## config.mk

```make
export PLATFORM = ihp-sg13g2
export DESIGN_NAME = lvds_tx_flit_arbiter
export DESIGN_NICKNAME = d
export VERILOG_FILES = /design/src/rtl/lvds_tx_flit_arbiter.sv
export SDC_FILE = /design/constraint.sdc
export NUM_CORES = 1
export LEC_CHECK = 0
export ABC_AREA = 1
export BUFFER_PORTS_ARGS = -buffer_cell sg13g2_buf_2
export CAP_MARGIN = 20
export CORE_ASPECT_RATIO = 1.75
export CORE_MARGIN = 20
export CORE_UTILIZATION = 46
export CTS_CLUSTER_DIAMETER = 40
export DETAILED_ROUTE_END_ITERATION = 7
export PLACE_DENSITY = 0.77
export SYNTH_ARGS = -nofsm -noshare
export SYNTH_HDL_FRONTEND = slang
export SYNTH_SLANG_ARGS = --single-unit
```

## constraint.sdc

```tcl
create_clock -name CLK -period 1.4 [get_ports CLK]
set_input_delay 0.21 -clock CLK [delete_from_list [all_inputs] [get_ports CLK]]
set_output_delay 0.21 -clock CLK [all_outputs]
set_load 0.02 [all_outputs]
```

## src/rtl/lvds_tx_flit_arbiter.sv

```systemverilog
// lvds_tx_flit_arbiter
// Packet-atomic round-robin arbiter sharing one 32-bit LVDS transmit flit
// port between NREQ requesters. A grant is held for a whole packet (header
// bits [27:24] give the payload length), a one-entry output register
// decouples link backpressure from requester acceptance, and a watchdog
// aborts a body that stalls for TIMEOUT cycles.
//
// Ports:
//   CLK, RST_N        clock, asynchronous active-low reset
//   req               per-requester "has a flit" level
//   req_put           per-requester flit data, requester i at [32i+31:32i]
//   EN_req_put        per-requester enqueue strobe (legal while RDY_req_put)
//   RDY_req_put       arbiter can accept from requester i this cycle
//   link_put          flit presented to the serializer
//   EN_link_put       serializer enqueue strobe
//   RDY_link_put      serializer can accept a flit
//   grant             one-hot current owner, zero in IDLE
//   busy              arbiter is not IDLE
//   timeout_err       sticky watchdog-abort flag, cleared by clr_err
//   clr_err           synchronous clear of timeout_err (abort wins)
//   flit_count        flits delivered to the link, wraps at 16 bits
module lvds_tx_flit_arbiter #(
  parameter int unsigned NREQ    = 2,
  parameter int unsigned TIMEOUT = 1023
) (
  input  logic                   CLK,
  input  logic                   RST_N,
  input  logic [NREQ-1:0]        req,
  input  logic [32*NREQ-1:0]     req_put,
  input  logic [NREQ-1:0]        EN_req_put,
  output logic [NREQ-1:0]        RDY_req_put,
  output logic [31:0]            link_put,
  output logic                   EN_link_put,
  input  logic                   RDY_link_put,
  output logic [NREQ-1:0]        grant,
  output logic                   busy,
  output logic                   timeout_err,
  input  logic                   clr_err,
  output logic [15:0]            flit_count
);

  localparam int unsigned FW = 32;
  localparam int unsigned OW = $clog2(NREQ);
  localparam int unsigned CW = 16;
  localparam int unsigned LW = 4;
  localparam logic [CW-1:0] WDOG_LAST = CW'(TIMEOUT - 1);

  localparam logic [1:0] S_IDLE = 2'd0;
  localparam logic [1:0] S_HEAD = 2'd1;
  localparam logic [1:0] S_BODY = 2'd2;

  logic [1:0]    r_state;
  logic [OW-1:0] r_owner;
  logic [OW-1:0] r_last;
  logic [LW-1:0] r_rem;
  logic [CW-1:0] r_wdog;
  logic          r_out_valid;
  logic [FW-1:0] r_out_data;
  logic          r_timeout_err;
  logic [CW-1:0] r_flit_count;

  logic [1:0]    w_state_nxt;
  logic [OW-1:0] w_owner_nxt;
  logic [OW-1:0] w_last_nxt;
  logic [LW-1:0] w_rem_nxt;
  logic [CW-1:0] w_wdog_nxt;
  logic          w_out_valid_nxt;
  logic [FW-1:0] w_out_data_nxt;
  logic          w_timeout_err_nxt;
  logic [CW-1:0] w_flit_count_nxt;

  logic          w_busy;
  logic          w_space;
  logic          w_link_en;
  logic          w_accept;
  logic          w_abort;
  logic [FW-1:0] w_flit;
  logic          w_en_own;
  logic          w_req_own;
  logic [OW-1:0] w_pick;
  logic          w_pick_vld;
  int unsigned   w_dist;
  int unsigned   w_best;

  // Output register can take a flit when empty or draining this cycle
  assign w_busy    = (r_state != S_IDLE);
  assign w_link_en = r_out_valid & RDY_link_put;
  assign w_space   = !r_out_valid | w_link_en;
  assign w_accept  = w_busy & w_en_own & w_space;

  // Owner-side view of the requester inputs
  always_comb begin
    w_flit    = '0;
    w_en_own  = 1'b0;
    w_req_own = 1'b0;
    for (int unsigned i = 0; i < NREQ; i++) begin
      if (r_owner == OW'(i)) begin
        w_flit    = req_put[FW*i +: FW];
        w_en_own  = EN_req_put[i];
        w_req_own = req[i];
      end
    end
  end

  // Round-robin pick: requester with the smallest distance above r_last wins
  always_comb begin
    w_pick     = r_last;
    w_pick_vld = |req;
    w_best     = NREQ;
    w_dist     = 0;
    for (int unsigned j = 0; j < NREQ; j++) begin
      // (j - (last+1)) mod NREQ, kept non-negative
      w_dist = (j + 2 * NREQ - 1 - 32'(r_last)) % NREQ;
      if (req[j] && (w_dist < w_best)) begin
        w_best = w_dist;
        w_pick = OW'(j);
      end
    end
  end

  // Next-state and datapath update
  always_comb begin
    w_state_nxt       = r_state;
    w_owner_nxt       = r_owner;
    w_last_nxt        = r_last;
    w_rem_nxt         = r_rem;
    w_wdog_nxt        = '0;
    w_out_valid_nxt   = r_out_valid;
    w_out_data_nxt    = r_out_data;
    w_timeout_err_nxt = r_timeout_err;
    w_flit_count_nxt  = r_flit_count + {{(CW-1){1'b0}}, w_link_en};
    w_abort           = 1'b0;

    case (r_state)
      S_IDLE: begin
        if (w_pick_vld) begin
          w_owner_nxt = w_pick;
          w_state_nxt = S_HEAD;
        end
      end
      S_HEAD: begin
        if (w_accept) begin
          w_rem_nxt = w_flit[27:24];
          if (w_flit[27:24] == '0) begin
            w_last_nxt  = r_owner;
            w_state_nxt = S_IDLE;
          end else begin
            w_state_nxt = S_BODY;
          end
        end else if (!w_req_own) begin
          // Owner withdrew before sending a header; no packet, last unchanged
          w_state_nxt = S_IDLE;
        end
      end
      S_BODY: begin
        if (w_accept) begin
          w_rem_nxt = r_rem - LW'(1);
          if (r_rem == LW'(1)) begin
            w_last_nxt  = r_owner;
            w_state_nxt = S_IDLE;
          end
        end else if (r_wdog == WDOG_LAST) begin
          w_abort     = 1'b1;
          w_last_nxt  = r_owner;
          w_state_nxt = S_IDLE;
        end else if (w_space) begin
          // Only count cycles where the requester, not the link, is stalling
          w_wdog_nxt = r_wdog + CW'(1);
        end
      end
      default: begin
        w_state_nxt = S_IDLE;
      end
    endcase

    if (w_accept) begin
      w_out_data_nxt  = w_flit;
      w_out_valid_nxt = 1'b1;
    end else if (w_link_en) begin
      w_out_valid_nxt = 1'b0;
    end

    if (w_abort) begin
      w_timeout_err_nxt = 1'b1;
    end else if (clr_err) begin
      w_timeout_err_nxt = 1'b0;
    end
  end

  // State register
  always_ff @(posedge CLK or negedge RST_N) begin
    if (!RST_N) begin
      r_state       <= S_IDLE;
      r_owner       <= '0;
      r_last        <= OW'(NREQ - 1);
      r_rem         <= '0;
      r_wdog        <= '0;
      r_out_valid   <= 1'b0;
      r_out_data    <= '0;
      r_timeout_err <= 1'b0;
      r_flit_count  <= '0;
    end else begin
      r_state       <= w_state_nxt;
      r_owner       <= w_owner_nxt;
      r_last        <= w_last_nxt;
      r_rem         <= w_rem_nxt;
      r_wdog        <= w_wdog_nxt;
      r_out_valid   <= w_out_valid_nxt;
      r_out_data    <= w_out_data_nxt;
      r_timeout_err <= w_timeout_err_nxt;
      r_flit_count  <= w_flit_count_nxt;
    end
  end

  // Requester-facing strobes derived from the registered owner
  always_comb begin
    grant       = '0;
    RDY_req_put = '0;
    for (int unsigned i = 0; i < NREQ; i++) begin
      grant[i]       = w_busy && (r_owner == OW'(i));
      RDY_req_put[i] = w_busy && (r_owner == OW'(i)) && w_space;
    end
  end

  assign link_put    = r_out_data;
  assign EN_link_put = w_link_en;
  assign busy        = w_busy;
  assign timeout_err = r_timeout_err;
  assign flit_count  = r_flit_count;

endmodule
```

## ihp-sg13g2_excerpts/config.mk

```make
# Some lines of ihp-sg13g2/config.mk
# A value set with ?= is a default, which the design's own settings replace.
export DONT_USE_CELLS += \
sg13g2_lgcp_1 \
sg13g2_sighold \
sg13g2_slgcp_1 \
sg13g2_dfrbp_2
export IO_PLACER_V ?= Metal2
export IO_PLACER_H ?= Metal3
export CORE_MARGIN ?= 17.5
export PLACE_DENSITY ?= 0.65
export MIN_ROUTING_LAYER    ?= Metal2
export MAX_ROUTING_LAYER    ?= Metal5
```

## ihp-sg13g2_excerpts/tech.lef

```lef
# Some lines of ihp-sg13g2/lef/sg13g2_tech.lef
LAYER Metal2
  TYPE ROUTING ;
  DIRECTION VERTICAL ;
  PITCH 0.48 ;
  WIDTH 0.20 ;
END Metal2
LAYER Metal3
  TYPE ROUTING ;
  DIRECTION HORIZONTAL ;
  PITCH 0.42 ;
  WIDTH 0.20 ;
END Metal3
LAYER Metal4
  TYPE ROUTING ;
  DIRECTION VERTICAL ;
  PITCH 0.48 ;
  WIDTH 0.20 ;
END Metal4
LAYER Metal5
  TYPE ROUTING ;
  DIRECTION HORIZONTAL ;
  PITCH 0.42 ;
  WIDTH 0.20 ;
END Metal5
# Some lines of ihp-sg13g2/lef/sg13g2_stdcell.lef
SITE CoreSite
  CLASS CORE ;
  SIZE 0.48 BY 3.78 ;
END CoreSite
```

## ihp-sg13g2_excerpts/setRC.tcl

```tcl
# Some lines of ihp-sg13g2/setRC.tcl
# Resistance in kohm and capacitance in pF, per um of wire. Final timing uses extracted values instead.
set_layer_rc -layer Metal2 -resistance 2.53519E-03 -capacitance 1.69121E-04
set_layer_rc -layer Metal3 -resistance 1.54329E-03 -capacitance 1.82832E-04
set_layer_rc -layer Metal4 -resistance 6.31424E-04 -capacitance 1.66454E-04
set_layer_rc -layer Metal5 -resistance 6.84051E-04 -capacitance 8.57431E-05
set_wire_rc -signal -resistance 2.07259E-03 -capacitance 1.73072E-04
set_wire_rc -clock -resistance 2.48603E-03 -capacitance 1.44812E-04
```

## ihp-sg13g2_excerpts/cells.lib

```liberty
/* Excerpt of the cell library that the flow read, with its values unchanged. It holds, for a
   selection of cell families, the type with the most total area after synthesis of the first run.
   Some cells of the worst setup path after layout of the first run are included. Some of that
   path's arcs have their delay table, in full. Further tables are examples, with their first few
   index points only. Everything else is left out. */
/* ihp-sg13g2/lib/sg13g2_stdcell_typ_1p20V_25C.lib */
library (sg13g2_stdcell_typ_1p20V_25C) {
  delay_model : table_lookup;
  capacitive_load_unit (1,pf);
  leakage_power_unit : "1pW";
  time_unit : "1ns";
  voltage_unit : "1V";
  input_threshold_pct_fall : 50;
  input_threshold_pct_rise : 50;
  nom_temperature : 25;
  nom_voltage : 1.2;
  output_threshold_pct_fall : 50;
  output_threshold_pct_rise : 50;
  slew_lower_threshold_pct_fall : 20;
  slew_lower_threshold_pct_rise : 20;
  slew_upper_threshold_pct_fall : 80;
  slew_upper_threshold_pct_rise : 80;
  operating_conditions (sg13g2_stdcell_typ_1p20V_25C) {
    process : 1;
    temperature : 25;
    voltage : 1.2;
  }
  power_lut_template (POWER_7x7ds1) {
    variable_1 : input_transition_time;
    variable_2 : total_output_net_capacitance;
  }
  lu_table_template (TIMING_DELAY_7x7ds1) {
    variable_1 : input_net_transition;
    variable_2 : total_output_net_capacitance;
  }
  power_lut_template (passive_POWER_7x1ds1) {
    variable_1 : input_transition_time;
  }
  cell (sg13g2_a21oi_1) {
    area : 9.072;
    cell_leakage_power : 114.477;
    pin (Y) {
      direction : "output";
      function : "!((A1*A2)+B1)";
      max_capacitance : 0.3;
    }
    pin (A1) {
      direction : "input";
      capacitance : 0.00301392;
    }
    pin (A2) {
      direction : "input";
      capacitance : 0.00304949;
    }
    pin (B1) {
      direction : "input";
      capacitance : 0.00287829;
    }
  }
  cell (sg13g2_a21oi_2) {
    area : 14.5152;
    pin (Y) {
      direction : "output";
      function : "!((A1*A2)+B1)";
      max_capacitance : 0.6;
      timing () {
        related_pin : "A1";
        timing_sense : negative_unate;
        timing_type : combinational;
        cell_rise (TIMING_DELAY_7x7ds1) {
          index_1 ("0.0186, 0.0966, 0.174, 0.3294, 0.6408, 1.263, 2.5074");
          index_2 ("0.001, 0.0468, 0.078, 0.1296, 0.216, 0.36, 0.6");
          values ( \
            "0.0426892, 0.17852, 0.269002, 0.418546, 0.668609, 1.08553, 1.78121", \
            "0.0672979, 0.210893, 0.301835, 0.45173, 0.702437, 1.11971, 1.81559", \
            "0.0802396, 0.238021, 0.330107, 0.480263, 0.7311, 1.14825, 1.84389", \
            "0.0951889, 0.285704, 0.384, 0.537452, 0.789222, 1.20678, 1.90207", \
            "0.110399, 0.361723, 0.476112, 0.64425, 0.905577, 1.32634, 2.02224", \
            "0.124845, 0.46811, 0.612654, 0.813549, 1.10723, 1.55231, 2.25791", \
            "0.1438, 0.608124, 0.804323, 1.06648, 1.4228, 1.93615, 2.69882" \
          );
        }
      }
    }
    pin (A1) {
      direction : "input";
      capacitance : 0.00581304;
    }
    pin (A2) {
      direction : "input";
      capacitance : 0.00608028;
    }
    pin (B1) {
      direction : "input";
      capacitance : 0.00564011;
    }
  }
  cell (sg13g2_dfrbpq_1) {
    area : 48.9888;
    cell_leakage_power : 510.516;
    pin (Q) {
      direction : "output";
      function : "IQ";
      max_capacitance : 0.3;
    }
    pin (CLK) {
      direction : "input";
      capacitance : 0.00276968;
      internal_power () {
        rise_power (passive_POWER_7x1ds1) {
          index_1 ("0.0186, 0.0966");
          values ( \
            "0.0110468, 0.0106605" \
          );
        }
      }
    }
    pin (D) {
      direction : "input";
      capacitance : 0.00141962;
    }
    pin (RESET_B) {
      direction : "input";
      capacitance : 0.00508666;
    }
    ff (IQ,IQN) {
      clear : "RESET_B'";
      clocked_on : "CLK";
      next_state : "D";
    }
  }
  cell (sg13g2_nand2_2) {
    area : 10.8864;
    pin (Y) {
      direction : "output";
      function : "!(A*B)";
      max_capacitance : 0.6;
      timing () {
        related_pin : "B";
        timing_sense : negative_unate;
        timing_type : combinational;
        cell_fall (TIMING_DELAY_7x7ds1) {
          index_1 ("0.0186, 0.0966, 0.174, 0.3294, 0.6408, 1.263, 2.5074");
          index_2 ("0.001, 0.0468, 0.078, 0.1296, 0.216, 0.36, 0.6");
          values ( \
            "0.0335398, 0.133185, 0.199677, 0.309473, 0.493418, 0.799786, 1.31017", \
            "0.0573555, 0.170153, 0.237361, 0.347459, 0.53152, 0.838136, 1.34871", \
            "0.0707263, 0.201703, 0.271956, 0.383336, 0.567648, 0.874229, 1.38559", \
            "0.0874377, 0.253501, 0.332187, 0.450887, 0.638709, 0.946017, 1.45676", \
            "0.109149, 0.33448, 0.431088, 0.567201, 0.771483, 1.08904, 1.60204", \
            "0.141235, 0.454795, 0.580609, 0.752435, 0.993675, 1.34648, 1.8855", \
            "0.190172, 0.620193, 0.797667, 1.02807, 1.33693, 1.76615, 2.37824" \
          );
        }
      }
    }
    pin (A) {
      direction : "input";
      capacitance : 0.00559162;
    }
    pin (B) {
      direction : "input";
      capacitance : 0.00571313;
    }
  }
  cell (sg13g2_nor2_1) {
    area : 7.2576;
    cell_leakage_power : 82.9235;
    pin (Y) {
      direction : "output";
      function : "!(A+B)";
      max_capacitance : 0.3;
    }
    pin (A) {
      direction : "input";
      capacitance : 0.00304068;
    }
    pin (B) {
      direction : "input";
      capacitance : 0.00291906;
    }
  }
  cell (sg13g2_nor3_2) {
    area : 16.3296;
    pin (Y) {
      direction : "output";
      function : "!(A+B+C)";
      max_capacitance : 0.6;
      timing () {
        related_pin : "A";
        timing_sense : negative_unate;
        timing_type : combinational;
        cell_rise (TIMING_DELAY_7x7ds1) {
          index_1 ("0.0186, 0.0966, 0.174, 0.3294, 0.6408, 1.263, 2.5074");
          index_2 ("0.001, 0.0468, 0.078, 0.1296, 0.216, 0.36, 0.6");
          values ( \
            "0.0698204, 0.274513, 0.411829, 0.638429, 1.01783, 1.65016, 2.70379", \
            "0.0948904, 0.301871, 0.439684, 0.66699, 1.04692, 1.67923, 2.73304", \
            "0.109775, 0.323608, 0.461461, 0.688967, 1.06903, 1.70201, 2.75691", \
            "0.128533, 0.362803, 0.502901, 0.731004, 1.11134, 1.74478, 2.79978", \
            "0.149125, 0.428172, 0.57874, 0.814054, 1.19694, 1.83053, 2.88534", \
            "0.168562, 0.527175, 0.698296, 0.957682, 1.35908, 2.00138, 3.05584", \
            "0.199321, 0.666973, 0.881741, 1.18385, 1.63132, 2.31513, 3.39595" \
          );
        }
      }
    }
    pin (A) {
      direction : "input";
      capacitance : 0.00575969;
    }
    pin (B) {
      direction : "input";
      capacitance : 0.0057518;
    }
    pin (C) {
      direction : "input";
      capacitance : 0.00557185;
    }
  }
  cell (sg13g2_o21ai_1) {
    area : 9.072;
    cell_leakage_power : 126.64;
    pin (Y) {
      direction : "output";
      function : "!((A1+A2)*B1)";
      max_capacitance : 0.3;
      internal_power () {
        related_pin : "B1";
        rise_power (POWER_7x7ds1) {
          index_1 ("0.0186, 0.0966, 0.174");
          index_2 ("0.001, 0.0234, 0.039");
          values ( \
            "0.00172614, 0.00224959, 0.00224182", \
            "0.00156982, 0.00200902, 0.00204874", \
            "0.00172095, 0.00186158, 0.00200056" \
          );
        }
      }
    }
    pin (A1) {
      direction : "input";
      capacitance : 0.00337155;
    }
    pin (A2) {
      direction : "input";
      capacitance : 0.0033406;
    }
    pin (B1) {
      direction : "input";
      capacitance : 0.00320963;
    }
  }
}
```

* Cells and area after synthesis of the first run, for the excerpt's cell types
Cells by type:
- dfrbpq_1 | number 74, area of all instances 3625.2 um^2
- o21ai_1 | number 51, area of all instances 462.7 um^2
- nor2_1 | number 57, area of all instances 413.7 um^2
- a21oi_1 | number 42, area of all instances 381.0 um^2
- nor3_2 | number 3, area of all instances 49.0 um^2
- other types (16) | number 168, area of all instances 1437.0 um^2
- all cells | number 395, area of all instances 6368.5 um^2

* Slew, load and delay along the final worst setup path of the first run
Loads are pin plus wire capacitance. Wire resistance can move a delay away from a plain table lookup.
Start of the path: kind flip-flop to flip-flop, clock arrival at the launching flip-flop 0.2892 ns
Arc by arc:
- dfrbpq_2 | arc CLK -> Q, edges rise -> rise, wire delay to the input 0.0000 ns, input slew 0.0265 ns, fanout 3, load 0.0127 pF, arc delay 0.1896 ns, output arrival 0.4788 ns
- inv_1 | arc A -> Y, edges rise -> fall, wire delay to the input 0.0002 ns, input slew 0.0394 ns, fanout 1, load 0.0064 pF, arc delay 0.0395 ns, output arrival 0.5185 ns
- nor4_2 | arc A -> Y, edges fall -> rise, wire delay to the input 0.0000 ns, input slew 0.0290 ns, fanout 2, load 0.0118 pF, arc delay 0.1794 ns, output arrival 0.6980 ns
- nand2_2 | arc B -> Y, edges rise -> fall, wire delay to the input 0.0002 ns, input slew 0.1565 ns, fanout 2, load 0.0094 pF, arc delay 0.0908 ns, output arrival 0.7890 ns
- nor2b_2 | arc A -> Y, edges fall -> rise, wire delay to the input 0.0001 ns, input slew 0.0531 ns, fanout 2, load 0.0092 pF, arc delay 0.0653 ns, output arrival 0.8544 ns
- nand2_2 | arc A -> Y, edges rise -> fall, wire delay to the input 0.0000 ns, input slew 0.0592 ns, fanout 3, load 0.0184 pF, arc delay 0.0809 ns, output arrival 0.9353 ns
- nor3_2 | arc A -> Y, edges fall -> rise, wire delay to the input 0.0002 ns, input slew 0.0701 ns, fanout 1, load 0.0042 pF, arc delay 0.1009 ns, output arrival 1.0363 ns
- nand3_1 | arc C -> Y, edges rise -> fall, wire delay to the input 0.0000 ns, input slew 0.0678 ns, fanout 2, load 0.0098 pF, arc delay 0.1277 ns, output arrival 1.1640 ns
- nor3_2 | arc B -> Y, edges fall -> rise, wire delay to the input 0.0001 ns, input slew 0.1063 ns, fanout 3, load 0.0162 pF, arc delay 0.1609 ns, output arrival 1.3250 ns
- nand2b_1 | arc B -> Y, edges rise -> fall, wire delay to the input 0.0003 ns, input slew 0.1373 ns, fanout 1, load 0.0091 pF, arc delay 0.1101 ns, output arrival 1.4354 ns
- a21oi_2 | arc A1 -> Y, edges fall -> rise, wire delay to the input 0.0001 ns, input slew 0.0753 ns, fanout 1, load 0.0065 pF, arc delay 0.0776 ns, output arrival 1.5132 ns
End of the path: arrival time 1.5133 ns, required time 1.5636 ns, path slack 0.0503 ns

==> results of run 1 <==
[final timing paths]
path	depth (start not counted)	start	slack, ns	endpoint
worst max-delay path	10	r_wdog[4]$_DFF_PN0_	0.05	r_wdog[15]$_DFF_PN0_
max in group asynchronous	3	RST_N	0.86	link_put[22]$_DFFE_PN0P_
min in group asynchronous	1	RST_N	0.17	r_last$_DFFE_PN1P_
worst min-delay path	2	clr_err	0.06	timeout_err$_DFFE_PN0P_
worst min register to register	2	timeout_err$_DFFE_PN0P_	0.29	timeout_err$_DFFE_PN0P_
worst max register to register	10	r_wdog[4]$_DFF_PN0_	0.05	r_wdog[15]$_DFF_PN0_
[logic make-up (layout without fill, tap and decap cells)]
| family | Yosys count | in the layout |
|---|---|---|
| AOI/OAI and AO/OA | 94 | 94 |
| buffers and inverters | 47 | 254 |
| and+or+nand+nor | 168 | 168 |
| DFF | 74 | 74 |
| xor gates and xnor gates | 12 | 12 |
[through the flow]
| step | instance area, µm² | setup TNS, ns | hold WS [ns] | cells | utilization |
|---|---|---|---|---|---|
| floorplan | 6374 | -0.3679 | 0.2588 | 395 | - |
| global placement | 7838 | 0 | 0.2752 | 561 | 0.5870 |
| detailed placement | 7838 | -0.1026 | 0.2763 | 561 | 0.5870 |
| CTS | 8696 | 0 | 0.04503 | 593 | 0.6512 |
| global route | 8836 | -0.5593 | 0.04406 | 602 | 0.6617 |
| finish | 8836 | 0 | 0.05984 | 602 | 0.6617 |
[routing by layer]
| layer | vias up | routed length, µm | global-route usage |
|---|---|---|---|
| Metal3 | 54 | 5845 | 0.1113 |
| Metal1 | 1778 | - | - |
| Metal4 | 0 | 306 | 0.001435 |
| Metal2 | 1464 | 8212 | 0.2033 |
| Metal5 | - | 0 | 0 |
[worst reg2reg max path, stage delays in order (launching register included)]
cell and delay (ns):
dfrbpq_2 0.19, inv_1 0.04, nor4_2 0.18, nand2_2 0.09, nor2b_2 0.07, nand2_2 0.08, nor3_2 0.10, nand3_1 0.13
nor3_2 0.16, nand2b_1 0.11, a21oi_2 0.08
[where the power goes]
part / internal [mW] / switching (mW) / total (mW)
clock network: 1.79 / 0.715 / 2.51
registers: 3.74 / 0.232 / 3.97
logic: 0.908 / 1.46 / 2.37
total: 6.44 / 2.41 / 8.85
[synthesized netlist by cell type, drive strengths merged]
master | instances | area, µm²
nand4 | 5 | 54.43
nor3 | 19 | 194.1
xor2 | 5 | 72.58
o21ai | 51 | 462.7
or2 | 2 | 18.14
a21oi | 42 | 381.0
and3 | 3 | 38.10
nand3 | 7 | 63.50
buf | 14 | 101.6
nand2b | 35 | 317.5
a22oi | 1 | 10.85
nor4 | 3 | 43.55
nor2b | 10 | 90.72
nor2 | 57 | 413.7
nand2 | 25 | 181.4
xnor2 | 7 | 101.6
inv | 33 | 179.6
dfrbpq | 74 | 3625
and2 | 2 | 18.14
[timing repair]
action,in CTS,in global routing
hold endpoints to repair,0,0
pin swaps,0,9
endpoints found under the setup margin,3,51
gates resized for setup,3,27
hold buffers,0,0
setup buffers,0,9
[flip-flops by register name, indices dropped and copies added, names as in the netlist]
name         flops
link_put        32
r_wdog          16
timeout_err      1
r_out_valid      1
r_state          2
r_owner          1
r_rem            4
r_last           1
flit_count      16
[layout make-up]
type                       count  area (µm²)
timing repair buffer         189        1655
inverter                      33       185.1
clock buffer                  26       814.7
fill                         681        4518
multi-input combinational    274        2511
sequential                    74        3638
clock inverter                 6       32.66
==> flow_summary.toml, run 1 <==
[run_status]
outcome = "finished, violations left"
violations = "max-fanout violations"

[placement]
io_buffers = 126
place_congestion = 0.5316
dp_hpwl_um = 11340
dp_slack_ns = -0.03977

[layout]
drive_gt1_frac = 0.3056
layout_commonest_cell = "buf_2"
area_delta_synth_final_pct = 38.75
layout.nets = 661
final_cell_mix = "buf_2 (139), dfrbpq_1 (67), buf_1 (56)"
diodes = 0

[route]
ant_nets = 0
vias_per_cell = 5.475
drtIter0Drc = 148
drt-wirelength-per-cell_um = 23.86
first_pass_iters = 4
drt_wl_total_um = 14360
drc = 0
vias = 3296

[yosys]
seq_area_frac_synth = 0.5692
synth_cell_types = 21
synth_compound_area_frac = 0.1342
syn_area_per_cell_um2 = 16.12
ys_seq_elements = 74
syn_area_um2 = 6369
syn_inst = 395
yosys.area_share.simple = 0.2251
synth_xor_area_frac = 0.02735
synthesis.nets = 467
synth_comb_area_leader = "simple AND/OR/NAND/NOR gates"
ys.warnings.count = 1
synthMuxAreaShare = 0

[worst_setup_path]
critPathKind = "flip-flop to flip-flop"
end_kind = "flip-flop"
start_kind = "flip-flop"
critPathArrivalTime_ns = 1.51
crit_buf_inv = 1
cp_top_family = "simple AND/OR/NAND/NOR gates"
slowest_delay_ns = 0.19
cp_cell_sequence = "inv_1, nor4_2, nand2_2, nor2b_2, nand2_2, nor3_2, nand3_1, nor3_2, nand2b_1, a21oi_2"
required_ns = 1.56
worst_path_max_delay_cell = "dfrbpq_2"
critPathMaxFanout = 3

[floorplan]
taps = 0
initial_core_util = 0.4769
die_x_um = 128.9
die_h_um = 195.7
core_region_area_um2 = 13350
die_area_um2 = 25230
pin_count = 127
rows = 40

[timing]
rsz0062_at_grt = "true"
setup_viol = 0
fin_skew_ns = 0.009082
setup_slack_ns = 0.05028
fmax_mhz = 740.9
drv_slew = 0
max-slew-margin-rel = 0.9112
hold_viol_final = 0
drv_fanout = 1
fin_crit_ns = 1.350
finalCritPeriodShare = 0.9641
worst_slew_pin_slew_ns = 0.2227

[job]
drv_cap = 0

[power]
p_leak_nw = 344.2
p_per_area_nw_per_um2 = 1001
fin_total_pwr_mw = 8.849
ir_drop_uv = 11170

[global_routing]
overflow = 0
grt_max_degree = 17
grt_pass1_wl_um = 21480
grtUsageTotal = 0.07683
antenna_found_initial = 0
grt_pass1_vias = 3264

[clock_tree]
clockBufferDepth = 2
clk_latency_ns = 0.30
numCtsBuffers = 17
path_clk_slew_ns = 0.03
cts_tree = "done"
cts_sinks = 74
cts-root-buf = "buf_8"
cts-htree-levels = 4

[min_path]
hold_class = "input port to flip-flop"
Power figures use the tool's default switching activity.
==> run 2, diff against run 1 <==
Settings changed: CORE_UTILIZATION 46 to 30, GPL_ROUTABILITY_DRIVEN from default to 0, PLACE_DENSITY 0.77 to 0.54.
==> run 2 against run 1 <==
Against the previous run: the run still ends with max-fanout violations unresolved; combinational power up 3%; fmax fell by 1.3%; cell count grew 2.3%; hold slack better by 0.0026 ns; clock-buffer cell count stayed put; non-clock buffer count up 14; cell area increased by 1.5%; critical path type unchanged; largest power group unchanged.
==> flow_summary.toml, run 2 (same netlist as run 1, synthesis figures left out) <==
[global_routing]
antenna_found_initial = 0
grt_pass1_wl_um = 22070
grt_pass1_vias = 3378
grtUsageTotal = 0.05712
grt_max_degree = 17
overflow = 0

[worst_setup_path]
critPathArrivalTime_ns = 1.53
critPathMaxFanout = 4
cp_cell_sequence = "nand3_1, nor3_2, nand4_1, nor3_2, nand4_1, nor3_2, buf_2, xor2_1"
critPathKind = "flip-flop to flip-flop"
start_kind = "flip-flop"
required_ns = 1.56
crit_top_cell = "nor3_2"
slowest_delay_ns = 0.18
worst_path_max_delay_cell = "dfrbpq_2"
end_kind = "flip-flop"

[route]
drt-metal2-wl_um = 7012
dr_wl_metal3_um = 7414
drt-wirelength-per-cell_um = 23.50
ant_nets = 0
vias_per_cell = 5.279
vias = 3252
wl_metal4_um = 48
first_pass_iters = 4
drtIter0Drc = 83
drc = 0
drt_wl_total_um = 14480

[layout]
area_delta_synth_final_pct = 40.77
finalNonFillerCells = 616
layout.nets = 675
diodes = 0
final_cell_mix = "buf_2 (134), buf_1 (73), dfrbpq_1 (70)"
postLayoutCoreUtil = 0.4315
layout_commonest_cell = "buf_2"
largest_reg_flops = 32
drive_gt1_frac = 0.2922

[timing]
fin_crit_ns = 1.368
rsz0062_at_grt = "true"
hold_viol_final = 0
worst_slew_pin_slew_ns = 0.2679
setup_viol = 0
finalCritPeriodShare = 0.9771
drv_fanout = 1
drv_slew = 0
fmax_mhz = 731.0
fin_skew_ns = 0.004522
max-slew-margin-rel = 0.8931

[floorplan]
rows = 50
taps = 0
core_region_area_um2 = 20770
die_area_um2 = 34940
initial_core_util = 0.3066
pin_count = 127
die_h_um = 232.7
die_x_um = 150.1

[clock_tree]
numCtsBuffers = 17
path_clk_slew_ns = 0.03
cts_tree = "done"
cts_sinks = 74
hold_buffers = 0
clockBufferDepth = 2
clk_latency_ns = 0.29
cts-htree-levels = 4
cts-root-buf = "buf_8"

[power]
fin_total_pwr_mw = 8.896
p_leak_nw = 792.2
p_per_area_nw_per_um2 = 992.3
ir_drop_uv = 14530

[placement]
placedCellCount = 572
dp_hpwl_um = 11790
io_buffers = 126

[job]
drv_cap = 0

[run_status]
outcome = "finished, violations left"
violations = "max-fanout violations"

[min_path]
hold_class = "input port to flip-flop"
## run 2: repair_timing
item,4_1_cts,5_1_grt
setup buffers,1,11
pin swaps,2,8
resized for setup,1,23
cloned,0,0
endpoints found under the setup margin,5,37
## run 2: per-stage QoR
stage,instance area [µm²],hold WS (ns),setup TNS [ns],setup slack [ns]
finish,8965,0.06247,0,0.03210
global route,8965,0.05120,-0.5611,-0.1174
CTS,8800,0.05001,0,0.0002514
detailed placement,7938,0.2831,-0.4361,-0.1248
global placement,7938,0.2842,-0.2443,-0.07802
floorplan,6374,0.2588,-0.3679,-0.1452
## run 2: worst paths after layout
| check | from | end | slack (ns) | depth (start not counted) |
|---|---|---|---|---|
| max | flit_count[0]$_DFF_PN0_ | flit_count[13]$_DFF_PN0_ | 0.03 | 8 |
| min | clr_err | timeout_err$_DFFE_PN0P_ | 0.06 | 2 |
| max reg2reg | flit_count[0]$_DFF_PN0_ | flit_count[13]$_DFF_PN0_ | 0.03 | 8 |
| min reg2reg | flit_count[5]$_DFF_PN0_ | flit_count[5]$_DFF_PN0_ | 0.29 | 1 |
| max in group asynchronous | RST_N | r_wdog[6]$_DFF_PN0_ | 0.79 | 3 |
| min in group asynchronous | RST_N | flit_count[7]$_DFF_PN0_ | 0.16 | 1 |
## run 2: layer usage
layer,share of wire,up-vias,GRT usage
Metal3,0.51,22,0.1019
Metal5,0,-,0
Metal4,0.0033,0,0.0006439
Metal2,0.48,1433,0.1279
Metal1,-,1797,-
## run 2: cell type report
type | instances | area, µm²
fillers | 1297 | 11810
clock inverters | 6 | 32.66
inverters | 33 | 185.1
multi-input cells | 274 | 2520
flip-flops and latches | 74 | 3632
repair buffers | 203 | 1780
clock buffers | 26 | 814.7
## run 2: report_power, final
part	switching [mW]	internal (mW)
sequential	0.218	3.73
combinational	1.47	0.968
clock	0.720	1.79
total	2.40	6.49
## run 2: critical path: cells and delay by family, from the launching register on
kind / cells / cell delay (ns)
AND/OR/NAND/NOR: 6 / 0.85
flip-flops: 1 / 0.18
buffers and inverters: 1 / 0.12
XOR/XNOR: 1 / 0.09
==> run 3, diff against run 2 <==
Settings changed: PLACE_DENSITY 0.54 to 0.52.
Clock period 1.4 ns to 1.45 ns, I/O delays scaled along.
==> run 3 against run 2 <==
Against the previous run: the flow still finishes with violations (max-fanout violations); sequential power shrank 3%; combinational power shrank 6%; clock skew grew 0.0043 ns; sequential share of layout area grew 0.63 points; clock-buffer cell count is the same; fmax shrank 2.1%; global-route usage is essentially flat; utilization shrank 0.68 points; hold slack gained 0.011 ns; highest routed layer unchanged.
==> flow_summary.toml, run 3 (same netlist as run 1, synthesis figures left out) <==
[run_status]
outcome = "finished, violations left"
violations = "max-fanout violations"

[route]
dr_wl_metal3_um = 7433
first_pass_iters = 4
drt_wl_total_um = 14540
drt-wirelength-per-cell_um = 24.15
drt-metal2-wl_um = 7042
ant_nets = 0
routed.top_layer = "Metal4"
drtIter0Drc = 80
wl_metal4_um = 65
vias = 3180
drc = 0
vias_per_cell = 5.282

[layout]
layout.nets = 661
final_cell_mix = "buf_2 (135), dfrbpq_1 (71), buf_1 (59)"
finalNonFillerCells = 602
drive_gt1_frac = 0.2907
postLayoutCoreUtil = 0.4247
fin_area_um2 = 8823
area_delta_synth_final_pct = 38.55
largest_reg_flops = 32
layout_commonest_cell = "buf_2"
diodes = 0

[worst_setup_path]
critPathMaxFanout = 4
critPathKind = "flip-flop to flip-flop"
end_kind = "flip-flop"
reg2reg_from = "flit_count[0]$_DFF_PN0_"
r2r_cells = 8
r2r_slack_ns = 0.05
critPathArrivalTime_ns = 1.57
start_kind = "flip-flop"
required_ns = 1.62
critical_path.reg2reg.endpoint = "flit_count[13]$_DFF_PN0_"

[clock_tree]
numCtsBuffers = 17
cts_tree = "done"
cts-htree-levels = 4
clk_latency_ns = 0.30
path_clk_slew_ns = 0.03
cts-root-buf = "buf_8"
cts_sinks = 74
clockBufferDepth = 2
hold_buffers = 0

[timing]
fin_skew_ns = 0.008822
worst_slew_pin_slew_ns = 0.3004
drv_slew = 0
setup_viol = 0
rsz0062_at_grt = "true"
fin_crit_ns = 1.397
hold_viol_final = 0
drv_fanout = 1
finalCritPeriodShare = 0.9634
max-slew-margin-rel = 0.8802
fmax_mhz = 715.8

[placement]
placedCellCount = 565
io_buffers = 126
dp_hpwl_um = 11940
place_area_um2 = 7867

[floorplan]
die_area_um2 = 34940
pin_count = 127
initial_core_util = 0.3066
die_h_um = 232.7
core_region_area_um2 = 20770
taps = 0
rows = 50
die_x_um = 150.1

[power]
p_per_area_nw_per_um2 = 969.8
p_leak_nw = 798.7
ir_drop_uv = 11790

[global_routing]
grt_max_degree = 17
grt_pass1_vias = 3342
antenna_found_initial = 0
grtUsageTotal = 0.05738
overflow = 0
grt_pass1_wl_um = 22080

[min_path]
hold_depth = 2
worst_hold_path.endpoint = "timeout_err$_DFFE_PN0P_"
min_from = "clr_err"
hold_class = "input port to flip-flop"

[job]
drv_cap = 0
run 3: repair_timing:
item,CTS,global route
setup buffers,0,5
resized for setup,0,21
setup endpoints to repair,0,39
run 3: stage by stage:
step,setup slack (ns),setup TNS (ns),total power [mW],hold slack (ns)
6_report,0.05306,0,8.557,0.07363
5_1_grt,-0.1171,-0.4822,9.025,0.06821
4_1_cts,0.01132,0,8.598,0.06318
3_5_place_dp,-0.04193,-0.1203,6.114,0.2801
3_3_place_gp,-0.02651,-0.06064,6.085,0.2764
2_1_floorplan,-0.09520,-0.2146,5.105,0.2588
run 3: how the worst max path moves through the flow:
| stage | slack, ns | start | cells past startpoint | to |
|---|---|---|---|---|
| after CTS | 0.01 | r_wdog[2]$_DFF_PN0_ | 12 | r_wdog[13]$_DFF_PN0_ |
| final | 0.05 | flit_count[0]$_DFF_PN0_ | 8 | flit_count[13]$_DFF_PN0_ |
| after global placement | -0.03 | RDY_link_put | 9 | flit_count[13]$_DFF_PN0_ |
| after detailed placement | -0.04 | RDY_link_put | 10 | flit_count[14]$_DFF_PN0_ |
| after global routing | -0.12 | flit_count[0]$_DFF_PN0_ | 9 | flit_count[15]$_DFF_PN0_ |
| after floorplan | -0.1 | flit_count[0]$_DFF_PN0_ | 8 | flit_count[14]$_DFF_PN0_ |
run 3: where the power goes:
part           switching, mW  internal [mW]
registers              0.238           3.60
logic                   1.38          0.902
clock network          0.700           1.73
run 3: final cells by class:
class | count | area (µm²)
multi-input combinational | 274 | 2508
timing repair buffer | 189 | 1655
fill | 1303 | 11950
clock inverter | 6 | 32.66
inverter | 33 | 183.3
clock buffer | 26 | 814.7
sequential | 74 | 3631
run 3: worst max-delay path: stages (launching register included):
cell and delay, ns:
dfrbpq_2 0.20, nand3_1 0.16, nor3_2 0.13, nand4_1 0.17
nor3_2 0.12, nand4_1 0.16, nor3_2 0.14, buf_1 0.12
xor2_1 0.09
run 3: routing by layer:
layer   GRT usage  vias to the layer above
Metal1          -                     1777
Metal2     0.1289                     1386
Metal3     0.1026                       17
Metal4          0                        0
Metal5          0                        -
